<file path="config.mk">
export PLATFORM = asap7
export DESIGN_NAME = apu_dma_ctrl_flat
export DESIGN_NICKNAME = d
export VERILOG_FILES = /design/src/rtl/apu_dma_pkg.sv /design/src/rtl/apu_dma_if.sv /design/src/rtl/apu_dma_busmux.sv /design/src/rtl/apu_dma_ctrl.sv /design/src/flat_wrapper.sv
export SDC_FILE = /design/constraint.sdc
export NUM_CORES = 1
export LEC_CHECK = 0
export BUFFER_PORTS_ARGS = -buffer_cell BUFx3_ASAP7_75t_R
export CAP_MARGIN = 20
export CORE_MARGIN = 1
export CORE_UTILIZATION = 46
export CORNER = BC
export DETAILED_ROUTE_END_ITERATION = 8
export PLACE_DENSITY_LB_ADDON = 0.1
export RECOVER_POWER = 50
export SLEW_MARGIN = 20
export SYNTH_ARGS = -nofsm -noshare
export SYNTH_HDL_FRONTEND = slang
export SYNTH_SLANG_ARGS = --single-unit
export TNS_END_PERCENT = 20
</file>
<file path="constraint.sdc">
# times in ps, capacitances in fF
create_clock -name CLK -period 145 [get_ports CLK]
set_input_delay 21.75 -clock CLK [delete_from_list [all_inputs] [get_ports CLK]]
set_output_delay 21.75 -clock CLK [all_outputs]
set_load 2 [all_outputs]
</file>
<file path="src/rtl/apu_dma_pkg.sv">
// Shared types and constants for the 2A03 sprite/DMC DMA sequencer.
package apu_dma_pkg;

  localparam int unsigned ADDR_W = 16;
  localparam int unsigned DATA_W = 8;

  localparam logic [ADDR_W-1:0] OAMDATA_ADDR = 16'h2004;
  localparam logic [DATA_W-1:0] SPR_LAST_IDX = 8'hFF;

  typedef enum logic [2:0] {
    ST_IDLE   = 3'd0,
    ST_HALT   = 3'd1,
    ST_DUMMY  = 3'd2,
    ST_ALIGN  = 3'd3,
    ST_SPR_RD = 3'd4,
    ST_SPR_WR = 3'd5,
    ST_DMC_RD = 3'd6
  } dma_state_e;

  // Source address of a sprite byte: page in the high byte, index in the low byte.
  function automatic logic [ADDR_W-1:0] spr_addr(input logic [DATA_W-1:0] page,
                                                 input logic [DATA_W-1:0] idx);
    return {page, idx};
  endfunction

endpackage

</file>
<file path="src/rtl/apu_dma_if.sv">
// Bus bundle between the CPU-side logic and the DMA sequencer.
interface apu_dma_if;
  import apu_dma_pkg::*;

  logic              spr_start;
  logic [DATA_W-1:0] spr_page;
  logic              dmc_req;
  logic [ADDR_W-1:0] dmc_addr;
  logic [ADDR_W-1:0] cpu_addr;
  logic              cpu_rw;
  logic [DATA_W-1:0] db_in;
  logic              RDY;
  logic [ADDR_W-1:0] Addr_topad;
  logic              RW_topad;
  logic [DATA_W-1:0] db_out;
  logic              db_oe;
  logic              dmc_ack;
  logic              put;
  logic              spr_busy;

  modport master (
    output spr_start, spr_page, dmc_req, dmc_addr, cpu_addr, cpu_rw, db_in,
    input  RDY, Addr_topad, RW_topad, db_out, db_oe, dmc_ack, put, spr_busy
  );

  modport slave (
    input  spr_start, spr_page, dmc_req, dmc_addr, cpu_addr, cpu_rw, db_in,
    output RDY, Addr_topad, RW_topad, db_out, db_oe, dmc_ack, put, spr_busy
  );

endinterface

</file>
<file path="src/rtl/apu_dma_busmux.sv">
// Pad address / R/W / bus-drive selection decoded from the sequencer state.
module apu_dma_busmux
  import apu_dma_pkg::*;
(
  input  dma_state_e        state,
  input  logic [DATA_W-1:0] page,
  input  logic [DATA_W-1:0] idx,
  input  logic [ADDR_W-1:0] dmc_addr,
  input  logic [ADDR_W-1:0] cpu_addr,
  input  logic              cpu_rw,
  output logic [ADDR_W-1:0] addr_c,
  output logic              rw_c,
  output logic              db_oe_c
);

  // Halted states repeat the core's address as a read; DMA states own the bus.
  always_comb begin
    addr_c  = cpu_addr;
    rw_c    = cpu_rw;
    db_oe_c = 1'b0;
    case (state)
      ST_HALT, ST_DUMMY, ST_ALIGN: rw_c = 1'b1;
      ST_DMC_RD: begin
        addr_c = dmc_addr;
        rw_c   = 1'b1;
      end
      ST_SPR_RD: begin
        addr_c = spr_addr(page, idx);
        rw_c   = 1'b1;
      end
      ST_SPR_WR: begin
        addr_c  = OAMDATA_ADDR;
        rw_c    = 1'b0;
        db_oe_c = 1'b1;
      end
      default: begin
        addr_c = cpu_addr;
        rw_c   = cpu_rw;
      end
    endcase
  end

endmodule

</file>
<file path="src/rtl/apu_dma_ctrl.sv">
// Sprite (OAM) and DMC sample DMA sequencer for the 2A03 external bus.
module apu_dma_ctrl
  import apu_dma_pkg::*;
(
  input  logic     CLK,
  input  logic     n_RES,
  apu_dma_if.slave bus
);

  dma_state_e        state_q;
  dma_state_e        state_d;
  logic              put_q;
  logic              spr_pend_q;
  logic              dmc_block_q;
  logic [DATA_W-1:0] page_q;
  logic [DATA_W-1:0] idx_q;
  logic [DATA_W-1:0] buffer_q;

  logic              spr_accept;
  logic              dmc_want;
  logic              req_any;
  logic [ADDR_W-1:0] addr_c;
  logic              rw_c;
  logic              db_oe_c;

  // A new sprite request is taken only when no sprite transfer is outstanding.
  assign spr_accept = bus.spr_start & ~spr_pend_q;
  // The DMC keeps dmc_req high through its ack cycle; mask it for one cycle after service.
  assign dmc_want   = bus.dmc_req & ~dmc_block_q;
  assign req_any    = spr_pend_q | spr_accept | dmc_want;

  // State register.
  always_ff @(posedge CLK or negedge n_RES) begin
    if (!n_RES) begin
      state_q <= ST_IDLE;
    end else begin
      state_q <= state_d;
    end
  end

  // Next state: halt only on a core read, keep DMA reads on get cycles and writes on put cycles.
  always_comb begin
    state_d = state_q;
    case (state_q)
      ST_IDLE: begin
        if (req_any && bus.cpu_rw) state_d = ST_HALT;
      end
      ST_HALT: begin
        if (dmc_want)        state_d = ST_DUMMY;
        else if (!spr_pend_q) state_d = ST_IDLE;
        else if (!put_q)     state_d = ST_ALIGN;
        else                 state_d = ST_SPR_RD;
      end
      ST_DUMMY: begin
        state_d = put_q ? ST_DMC_RD : ST_ALIGN;
      end
      ST_ALIGN: begin
        if (dmc_want)        state_d = ST_DMC_RD;
        else if (spr_pend_q) state_d = ST_SPR_RD;
        else                 state_d = ST_IDLE;
      end
      ST_SPR_RD: begin
        state_d = ST_SPR_WR;
      end
      ST_SPR_WR: begin
        if (idx_q == SPR_LAST_IDX) state_d = ST_IDLE;
        else if (dmc_want)         state_d = ST_DMC_RD;
        else                       state_d = ST_SPR_RD;
      end
      ST_DMC_RD: begin
        state_d = spr_pend_q ? ST_ALIGN : ST_IDLE;
      end
      default: begin
        state_d = ST_IDLE;
      end
    endcase
  end

  // Cycle parity, sprite bookkeeping and the read-to-write data buffer.
  always_ff @(posedge CLK or negedge n_RES) begin
    if (!n_RES) begin
      put_q       <= 1'b0;
      spr_pend_q  <= 1'b0;
      dmc_block_q <= 1'b0;
      page_q      <= '0;
      idx_q       <= '0;
      buffer_q    <= '0;
    end else begin
      put_q       <= ~put_q;
      dmc_block_q <= (state_q == ST_DMC_RD);
      if (spr_accept) begin
        spr_pend_q <= 1'b1;
        page_q     <= bus.spr_page;
        idx_q      <= '0;
      end else if (state_q == ST_SPR_WR) begin
        idx_q <= idx_q + DATA_W'(1);
        if (idx_q == SPR_LAST_IDX) spr_pend_q <= 1'b0;
      end
      if (state_q == ST_SPR_RD) buffer_q <= bus.db_in;
    end
  end

  apu_dma_busmux u_busmux (
    .state    (state_q),
    .page     (page_q),
    .idx      (idx_q),
    .dmc_addr (bus.dmc_addr),
    .cpu_addr (bus.cpu_addr),
    .cpu_rw   (bus.cpu_rw),
    .addr_c   (addr_c),
    .rw_c     (rw_c),
    .db_oe_c  (db_oe_c)
  );

  assign bus.RDY        = (state_q == ST_IDLE);
  assign bus.Addr_topad = addr_c;
  assign bus.RW_topad   = rw_c;
  assign bus.db_out     = buffer_q;
  assign bus.db_oe      = db_oe_c;
  assign bus.dmc_ack    = (state_q == ST_DMC_RD);
  assign bus.put        = put_q;
  assign bus.spr_busy   = spr_pend_q;

endmodule
</file>
<file path="src/flat_wrapper.sv">
// flat-port wrapper written by rule: the top's interface ports become plain ports
module apu_dma_ctrl_flat import apu_dma_pkg::*;
  (CLK, n_RES, bus_spr_start, bus_spr_page, bus_dmc_req, bus_dmc_addr, bus_cpu_addr, bus_cpu_rw, bus_db_in, bus_RDY, bus_Addr_topad, bus_RW_topad, bus_db_out, bus_db_oe, bus_dmc_ack, bus_put, bus_spr_busy);
  apu_dma_if bus_i ();
  input  logic CLK;
  input  logic n_RES;
  input wire logic [$bits(bus_i.spr_start)-1:0] bus_spr_start;
  input wire logic [$bits(bus_i.spr_page)-1:0] bus_spr_page;
  input wire logic [$bits(bus_i.dmc_req)-1:0] bus_dmc_req;
  input wire logic [$bits(bus_i.dmc_addr)-1:0] bus_dmc_addr;
  input wire logic [$bits(bus_i.cpu_addr)-1:0] bus_cpu_addr;
  input wire logic [$bits(bus_i.cpu_rw)-1:0] bus_cpu_rw;
  input wire logic [$bits(bus_i.db_in)-1:0] bus_db_in;
  output wire logic [$bits(bus_i.RDY)-1:0] bus_RDY;
  output wire logic [$bits(bus_i.Addr_topad)-1:0] bus_Addr_topad;
  output wire logic [$bits(bus_i.RW_topad)-1:0] bus_RW_topad;
  output wire logic [$bits(bus_i.db_out)-1:0] bus_db_out;
  output wire logic [$bits(bus_i.db_oe)-1:0] bus_db_oe;
  output wire logic [$bits(bus_i.dmc_ack)-1:0] bus_dmc_ack;
  output wire logic [$bits(bus_i.put)-1:0] bus_put;
  output wire logic [$bits(bus_i.spr_busy)-1:0] bus_spr_busy;
  assign bus_i.spr_start = bus_spr_start;
  assign bus_i.spr_page = bus_spr_page;
  assign bus_i.dmc_req = bus_dmc_req;
  assign bus_i.dmc_addr = bus_dmc_addr;
  assign bus_i.cpu_addr = bus_cpu_addr;
  assign bus_i.cpu_rw = bus_cpu_rw;
  assign bus_i.db_in = bus_db_in;
  assign bus_RDY = bus_i.RDY;
  assign bus_Addr_topad = bus_i.Addr_topad;
  assign bus_RW_topad = bus_i.RW_topad;
  assign bus_db_out = bus_i.db_out;
  assign bus_db_oe = bus_i.db_oe;
  assign bus_dmc_ack = bus_i.dmc_ack;
  assign bus_put = bus_i.put;
  assign bus_spr_busy = bus_i.spr_busy;
  apu_dma_ctrl u_core (.CLK(CLK), .n_RES(n_RES), .bus(bus_i));
endmodule
</file>
; Word level (Yosys, flattened, before mapping)
; Cells that the tools add are included.
[classes]
n_reduce_logical = 6
n_eq_ne = 8
bitwise = 7
order_cmp = 0
addsub = 1
n_div = 0
multipliers = 0
shifts = 0
n_mux = 19
[op_table]
columns = operator, count
row1 = one-hot mux 16 bit (3 select lines), 1
row2 = two-way mux 3 bit, 8
row3 = one-hot mux 3 bit (7 select lines), 1
row4 = two-way mux 8 bit, 2
row5 = "== test 3 bit, second input constant", 3
row6 = "adder 8 x 1 -> 8 bit, second input constant", 1
row7 = "== test 8 bit, second input constant", 1
row8 = "== test 3 x 2 -> 1 bit, second input constant", 2
row9 = OR reduction 5 bit, 1
row10 = two-way mux 1 bit, 4
row11 = two-way mux 2 bit, 2
row12 = nonzero test 2 bit, 2
row13 = "== test 3 x 1 -> 1 bit, second input constant", 1
row14 = zero test 3 bit, 1
row15 = inverter 1 bit, 3
row16 = AND 1 bit, 2
row17 = "!= test 2 x 1 -> 1 bit, second input constant", 1
row18 = OR 1 bit, 2
row19 = one-hot mux 1 bit (2 select lines), 1
row20 = AND reduction 2 bit, 1
row21 = logical AND 1 bit, 1
[word_totals]
word_cells = 48
register_bits = 30
out_inout_bits = 30
rom_bits = 0
latchBits = 0
n_memories = 0
ramBits = 0
inputBits = 53

; Logic depth before layout (Yosys ltp)
; Gate-level depths: netlist of the first run.
[logic_depth]
word_depth = 7
ltp_mapped = 7
depth_no_buf = 4

; Hierarchy
; A second synthesis of the first run with hierarchy kept.
[hier_totals]
hier_cells = 206
hier_area_um2 = 27.571
[modules_own_cells]
columns = mod, cells_each, seq_area_each_um2, n_inst, area_each_um2
row1 = apu_dma_ctrl, 151, 11.372, 1, 21.389
row2 = apu_dma_busmux, 55, 0.000, 1, 6.182

; Least setup slack after synthesis of the first run
; OpenSTA, ideal clock, no wires.
[synth_path]
kind = register -> output
from = register u_core.state_q[0]
to = output bus_Addr_topad[10]
setup_slack_ps = -25.4
path_stages_with_launch = 6
arrival_time_ps = 148.7
n_path_buf = 2
required_ps = 123.2
cell_sequence = DFFASRHQNx1 -> BUFx2 -> NOR2x1 -> OR2x2 -> BUFx3 -> AO32x1
[synth_between]
elab_chain_cells = 2
word_cells_on_any_way = 4
classes_between = 3 x eq/ne / 1 x mux
[synth_lines]
columns = element, line
row1 = start: declaration, apu_dma_ctrl.sv:10  ; dma_state_e state_q;
row2 = start signal: assignment, apu_dma_ctrl.sv:37  ; state_q <= state_d;
row3 = == test 3 bit, apu_dma_busmux.sv:21  ; case (state)
row4 = one-hot mux 16 bit (3 select lines) (*), apu_dma_busmux.sv:21
row5 = end: declaration, flat_wrapper.sv:15  ; output wire logic [$bits(bus_i.Addr_topad)-1:0] bus_Addr_topad;
; Every way passes the cells marked *; elsewhere a longest branch is shown, timed or not.

; Worst setup path in the final report of the first run
[layout_path]
from = register u_core.state_q[1]
to = output bus_Addr_topad[12]
; The elaborated chain is that of the path after synthesis.

==> flow_summary.json, run 1 <==
{
  "clock.fmax_ghz": 4.745,
  "power_density_mw_per_mm2": 46710,
  "grt_pass1_wl_mm": 1.100,
  "cts_root_buffer": "BUFx2",
  "grt_max_degree": 31,
  "async_flop_share": 1.000,
  "ys_warn_count": 1,
  "diodes": 0,
  "path_buf_inv": 2,
  "path_cells": "BUFx3 -> AND2x2 -> AO21x1 -> AO32x1 -> BUFx3",
  "area_delta_synth_final_pct": 53.97,
  "numPortBuffers": 82,
  "critPathMaxFanout": 7,
  "netlist.area_leader.share": 0.4127,
  "seqCellArea_um2": 11.37,
  "multi_input_area_um2": 14.22,
  "std_cell_rows": 28,
  "viasPerCell": 6.072,
  "synth_area_leader_cell": "DFFASRHQNx1",
  "period_share": 1.453,
  "die_y_um": 9.739,
  "ys.flop_type": "DFFASRHQNx1",
  "clock-sinks": 30,
  "final_antenna_net_count": 0,
  "fin_ws_ps": -65.75,
  "cpMostUsedCell": "BUFx3",
  "wirelength_um": 683,
  "die-area_um2": 94.85,
  "hpwl_um": 540.7,
  "drc": 0,
  "critical_path.top_delay_family": "flip-flops",
  "status": "complete, but fails checks",
  "avgSynthCellArea_um2": 0.1318,
  "tns_ps": -1612,
  "seq_area_frac_synth": 0.4127,
  "final_nets": 414,
  "vdd_ir_drop_max_v": 0.01064,
  "wl_per_cell_um": 1.634,
  "path_class": "reg -> out",
  "clock_latency_ps": 38,
  "die_w_um": 9.739,
  "startpoint_type": "flip-flop",
  "synth_cell_type_count": 31,
  "synthCells": 209,
  "cts-buffers-inserted": 5,
  "clk_path_buf_depth": 2,
  "drt-initial-drc-count": 34,
  "worst_path_max_delay_cell": "DFFASRHQNx1",
  "maxCapViolations": 0,
  "fillers": 324,
  "drive_gt1_frac": 0.5110,
  "arrival_ps": 189,
  "hold_violations": 0,
  "h-tree-depth": 2,
  "post-place-ws_ps": -24.12,
  "overflow": 0,
  "start_util": 0.4753,
  "via_count": 2538,
  "min_period_ps": 210.8,
  "synth_area_um2": 27.56,
  "gp_congestion": 0.5547,
  "setup_viol": 43,
  "drt_pass1_iterations": 4,
  "cpPeakStageDelay_ps": 58,
  "leakage_nw": 25.36,
  "io_pins": 83,
  "ys_ff_latch": 30,
  "violations": "setup timing",
  "tightest_slew_ps": 102.2,
  "slew_headroom": 0.6807,
  "slew_violations": 0,
  "yosys-top-cells-count": "AO21x1, DFFASRHQNx1, INVx1",
  "worstHoldPathType": "in -> reg",
  "rsz0062_at_grt": "yes",
  "synth_top_cells_by_area": "DFFASRHQNx1, AO21x1, AO32x1",
  "clock_skew_ps": 3.261,
  "cts.clk_slew.worst_paths_ps": 24,
  "grt_usage": 0.08918,
  "cts_tree": "built",
  "crit_path_end_kind": "output port",
  "core_area_um2": 57.97,
  "crit_required_ps": 123,
  "grt_pass1_vias": 2505
}
==> through the flow <==
step	power (mW)	instance area [um2]	instances	utilization	hold WS (ps)
final	1.982	42.43	418	0.7319	2.153
after global routing	2.047	42.43	418	0.7319	0.7438
after CTS	1.964	42.11	416	0.7264	0.02963
after detailed placement	1.653	39.47	393	0.6808	30.87
after global placement	1.645	39.47	393	0.6808	30.65
after floorplan	1.252	28.90	238	-	4.847
==> worst paths after layout <==
| check | start | to | slack, ps | cells past startpoint |
|---|---|---|---|---|
| setup / recovery | u_core.state_q[1] | bus_Addr_topad[12] | -66 | 5 |
| hold / removal | bus_spr_page[4] | u_core.page_q[4] | 2 | 3 |
| setup reg to reg | u_core.state_q[1] | u_core.bus.spr_busy | -34 | 6 |
| hold reg to reg | u_core.bus.put | u_core.bus.put | 41 | 0 |
| max in group asynchronous | n_RES | u_core.page_q[5] | 80 | 4 |
| min in group asynchronous | n_RES | u_core.page_q[2] | 17 | 3 |
==> sequential cells by signal (all words and copies together) (netlist names) <==
register and count:
u_core.bus.db_out 8, u_core.bus.put 1, u_core.bus.spr_busy 1, u_core.dmc_block_q 1, u_core.idx_q 8, u_core.page_q 8, u_core.state_q 3
==> cell families (layout without fill, tap and decap cells) <==
kind of cell	count (synthesis)	in the layout	share of synthesized area
AO/OA/AOI/OAI	64	64	0.2402
XOR/XNOR	4	4	0.02381
buffers and inverters	39	163	0.08571
flip-flops	30	30	0.4127
other	1	30	0.001587
AND/OR/NAND/NOR	71	71	0.2360
==> per-layer routing <==
metal  wire length (um)  vias to the layer above  GRT usage
M1                    -                      990          -
M2                  235                     1317     0.1775
M3                  332                      164     0.1773
M4                   58                       67    0.03248
M5                   56                        0    0.04925
M6                    0                        0          0
M7                    0                        -          0
==> worst min-delay path, cell delays in order <==
cell and delay, ps:
BUFx3 10, AND3x1 11, AO21x1 12
==> cell type report <==
type,instances,share of cell area
repair buffers,130,0.2797
tie cells,30,0.03093
well taps,56,0.03849
multi-input cells,139,0.3351
flip-flops and latches,30,0.2680
clock inverters,1,0.002062
inverters,25,0.02749
clock buffers,7,0.01821
==> where the power goes <==
group          leakage (nW)  total (mW)  switching (mW)  internal [mW]
Clock                 0.663       0.244           0.116          0.128
Combinational          21.3        1.26           0.556          0.709
Sequential             3.43       0.473          0.0772          0.396
Total                  25.4        1.98           0.749           1.23
==> placed cells by master (no fill, tap or decap), types with 6 or more instances in the layout <==
| cell | netlist | final |
|---|---|---|
| OAI21x1 | 6 | 6 |
| AO21x1 | 30 | 30 |
| BUFx2 | 8 | 19 |
| OR2x2 | 7 | 6 |
| BUFx6f | 1 | 9 |
| AND3x1 | 13 | 12 |
| BUFx3 | 3 | 106 |
| OA21x2 | 8 | 8 |
| NOR2x1 | 11 | 11 |
| AND2x2 | 18 | 17 |
| NAND2x1 | 10 | 7 |
| DFFASRHQNx1 | 30 | 30 |
| TIEHIx1 | 1 | 30 |
| AO32x1 | 14 | 14 |
| INVx1 | 23 | 22 |
==> repair_timing <==
item                                    CTS  global route
pin swaps                                11             3
endpoints found under the hold margin    40             3
resized for setup                         9             3
setup buffers                             3             1
hold buffers                             12             1
endpoints found under the setup margin   43            43
Note: power is estimated with default switching activity, not from simulation.
==> run 2, diff against run 1 <==
==> constraint.sdc (replaced) <==
# times in ps, capacitances in fF
create_clock -name CLK -period 145 [get_ports CLK]
set_input_delay 7.25 -clock CLK [delete_from_list [all_inputs] [get_ports CLK]]
set_output_delay 7.25 -clock CLK [all_outputs]
set_load 2 [all_outputs]
==> run 2 against run 1 <==
  * The run still ends with setup timing unresolved
  * Via count grew 2.5%
  * Clock power fell by 33%
  * Register-to-register slack gained 7 ps
  * Critical path depth unchanged
  * Utilization up 1.7 points
  * Global-route usage increased by 0.45 points
  * Power down 3.5%
  * Critical path type unchanged
==> flow_summary.json, run 2 (same netlist as run 1, synthesis figures left out) <==
{
  "layout_common_cells": "BUFx3, BUFx2, AO21x1, DFFASRHQNx1, TIEHIx1",
  "clock-sinks": 30,
  "startpoint_type": "flip-flop",
  "path_class": "reg -> out",
  "io_pins": 83,
  "std_cell_rows": 28,
  "grt_pass1_wl_mm": 1.152,
  "crit_required_ps": 138,
  "drt-initial-drc-count": 82,
  "grt_max_degree": 31,
  "violations": "setup timing",
  "rsz0062_at_grt": "yes",
  "area_delta_synth_final_pct": 57.62,
  "setup_viol": 41,
  "seqCellArea_um2": 11.37,
  "clk_path_buf_depth": 2,
  "worstHoldPathType": "in -> reg",
  "cts_tree": "built",
  "cts_root_buffer": "BUFx2",
  "period_share": 1.359,
  "cts.clk_slew.worst_paths_ps": 20,
  "crit_path_end_kind": "output port",
  "clock_skew_ps": 2.530,
  "maxCapViolations": 0,
  "hpwl_um": 525.6,
  "final_common_cell": "BUFx3",
  "drc": 0,
  "critPathMaxFanout": 15,
  "core_area_um2": 57.97,
  "die_w_um": 9.739,
  "slew_violations": 0,
  "clock.fmax_ghz": 5.073,
  "drive_gt1_frac": 0.5305,
  "fillers": 307,
  "die-area_um2": 94.85,
  "viasPerCell": 6.007,
  "route.m3.wl_um": 348,
  "h-tree-depth": 2,
  "wl_per_cell_um": 1.637,
  "arrival_ps": 190,
  "start_util": 0.4753,
  "status": "complete, but fails checks",
  "min_period_ps": 197.1,
  "multi_input_area_um2": 14.48,
  "clock_latency_ps": 36,
  "grt_usage": 0.09369,
  "power_density_mw_per_mm2": 44020,
  "vdd_ir_drop_max_v": 0.01059,
  "post-place-ws_ps": -14.76,
  "final_antenna_net_count": 0,
  "diodes": 0,
  "wirelength_um": 709,
  "grt_pass1_vias": 2607,
  "drt_pass1_iterations": 4,
  "m4_length_um": 55,
  "final_nets": 430,
  "slew_headroom": 0.6958,
  "gp_congestion": 0.5742,
  "overflow": 0,
  "fin_ws_ps": -52.11,
  "wl_m2_um": 253,
  "numPortBuffers": 82,
  "hold_ws_ps": 2.067,
  "via_count": 2601,
  "tightest_slew_ps": 97.34,
  "cts-buffers-inserted": 5,
  "hold_violations": 0,
  "leakage_nw": 25.95,
  "die_y_um": 9.739
}
## run 2: per-stage QoR
stage | util | power (mW) | instance area, um2 | TNS, ps | std cells
2_1_floorplan | - | 1.244 | 28.82 | -268.4 | 238
3_3_place_gp | 0.6753 | 1.632 | 39.15 | -242.1 | 390
4_1_cts | 0.7402 | 1.879 | 42.91 | -1085 | 433
5_1_grt | 0.7492 | 1.975 | 43.43 | -1290 | 433
6_report | 0.7492 | 1.912 | 43.43 | -1110 | 433
3_5_place_dp | 0.6753 | 1.641 | 39.15 | -285.5 | 390
## run 2: power by group
group | total (mW) | internal (mW) | switching, mW
logic | 1.28 | 0.709 | 0.575
registers | 0.464 | 0.397 | 0.0671
clock network | 0.164 | 0.0639 | 0.100
## run 2: what timing repair did
item | 4_1_cts | 5_1_grt
pin swaps | 14 | 2
gates cloned | 1 | 0
hold buffers | 34 | 0
hold endpoints to repair | 48 | 0
setup endpoints to repair | 41 | 41
gates resized for setup | 13 | 9
setup buffers | 1 | 0
## run 2: path summary, 6_finish.rpt
kind                                   startpoint                   to  cells past startpoint  slack, ps
worst min register to register     u_core.bus.put       u_core.bus.put                      0         39
min in group asynchronous                   n_RES     u_core.page_q[5]                      3          5
worst max register to register  u_core.state_q[1]      u_core.idx_q[4]                      5        -27
worst max-delay path            u_core.state_q[1]    bus_Addr_topad[0]                      5        -52
max in group asynchronous                   n_RES     u_core.page_q[6]                      3        118
worst min-delay path                bus_spr_start  u_core.bus.spr_busy                      3          2
## run 2: layout make-up
cell class / instances / share of cell area
clock buffer: 7 / 0.01175
timing repair buffer: 145 / 0.2984
tie: 30 / 0.03021
tap: 56 / 0.03760
inverter: 25 / 0.02685
multi-input combinational: 140 / 0.3333
sequential: 30 / 0.2618
## run 2: layer usage
layer	track usage	vias up	part of all wire
M4	0.02952	66	0.078
M7	0	-	0
M3	0.1913	172	0.49
M1	-	1021	-
M6	0	0	0
M5	0.04310	0	0.072
M2	0.1926	1342	0.36
## run 2: worst max-delay path, stage by stage (launching register included)
cell	delay, ps
DFFASRHQNx1	51
BUFx3	27
AND2x2	21
AO21x1	15
AO32x1	22
BUFx3	14
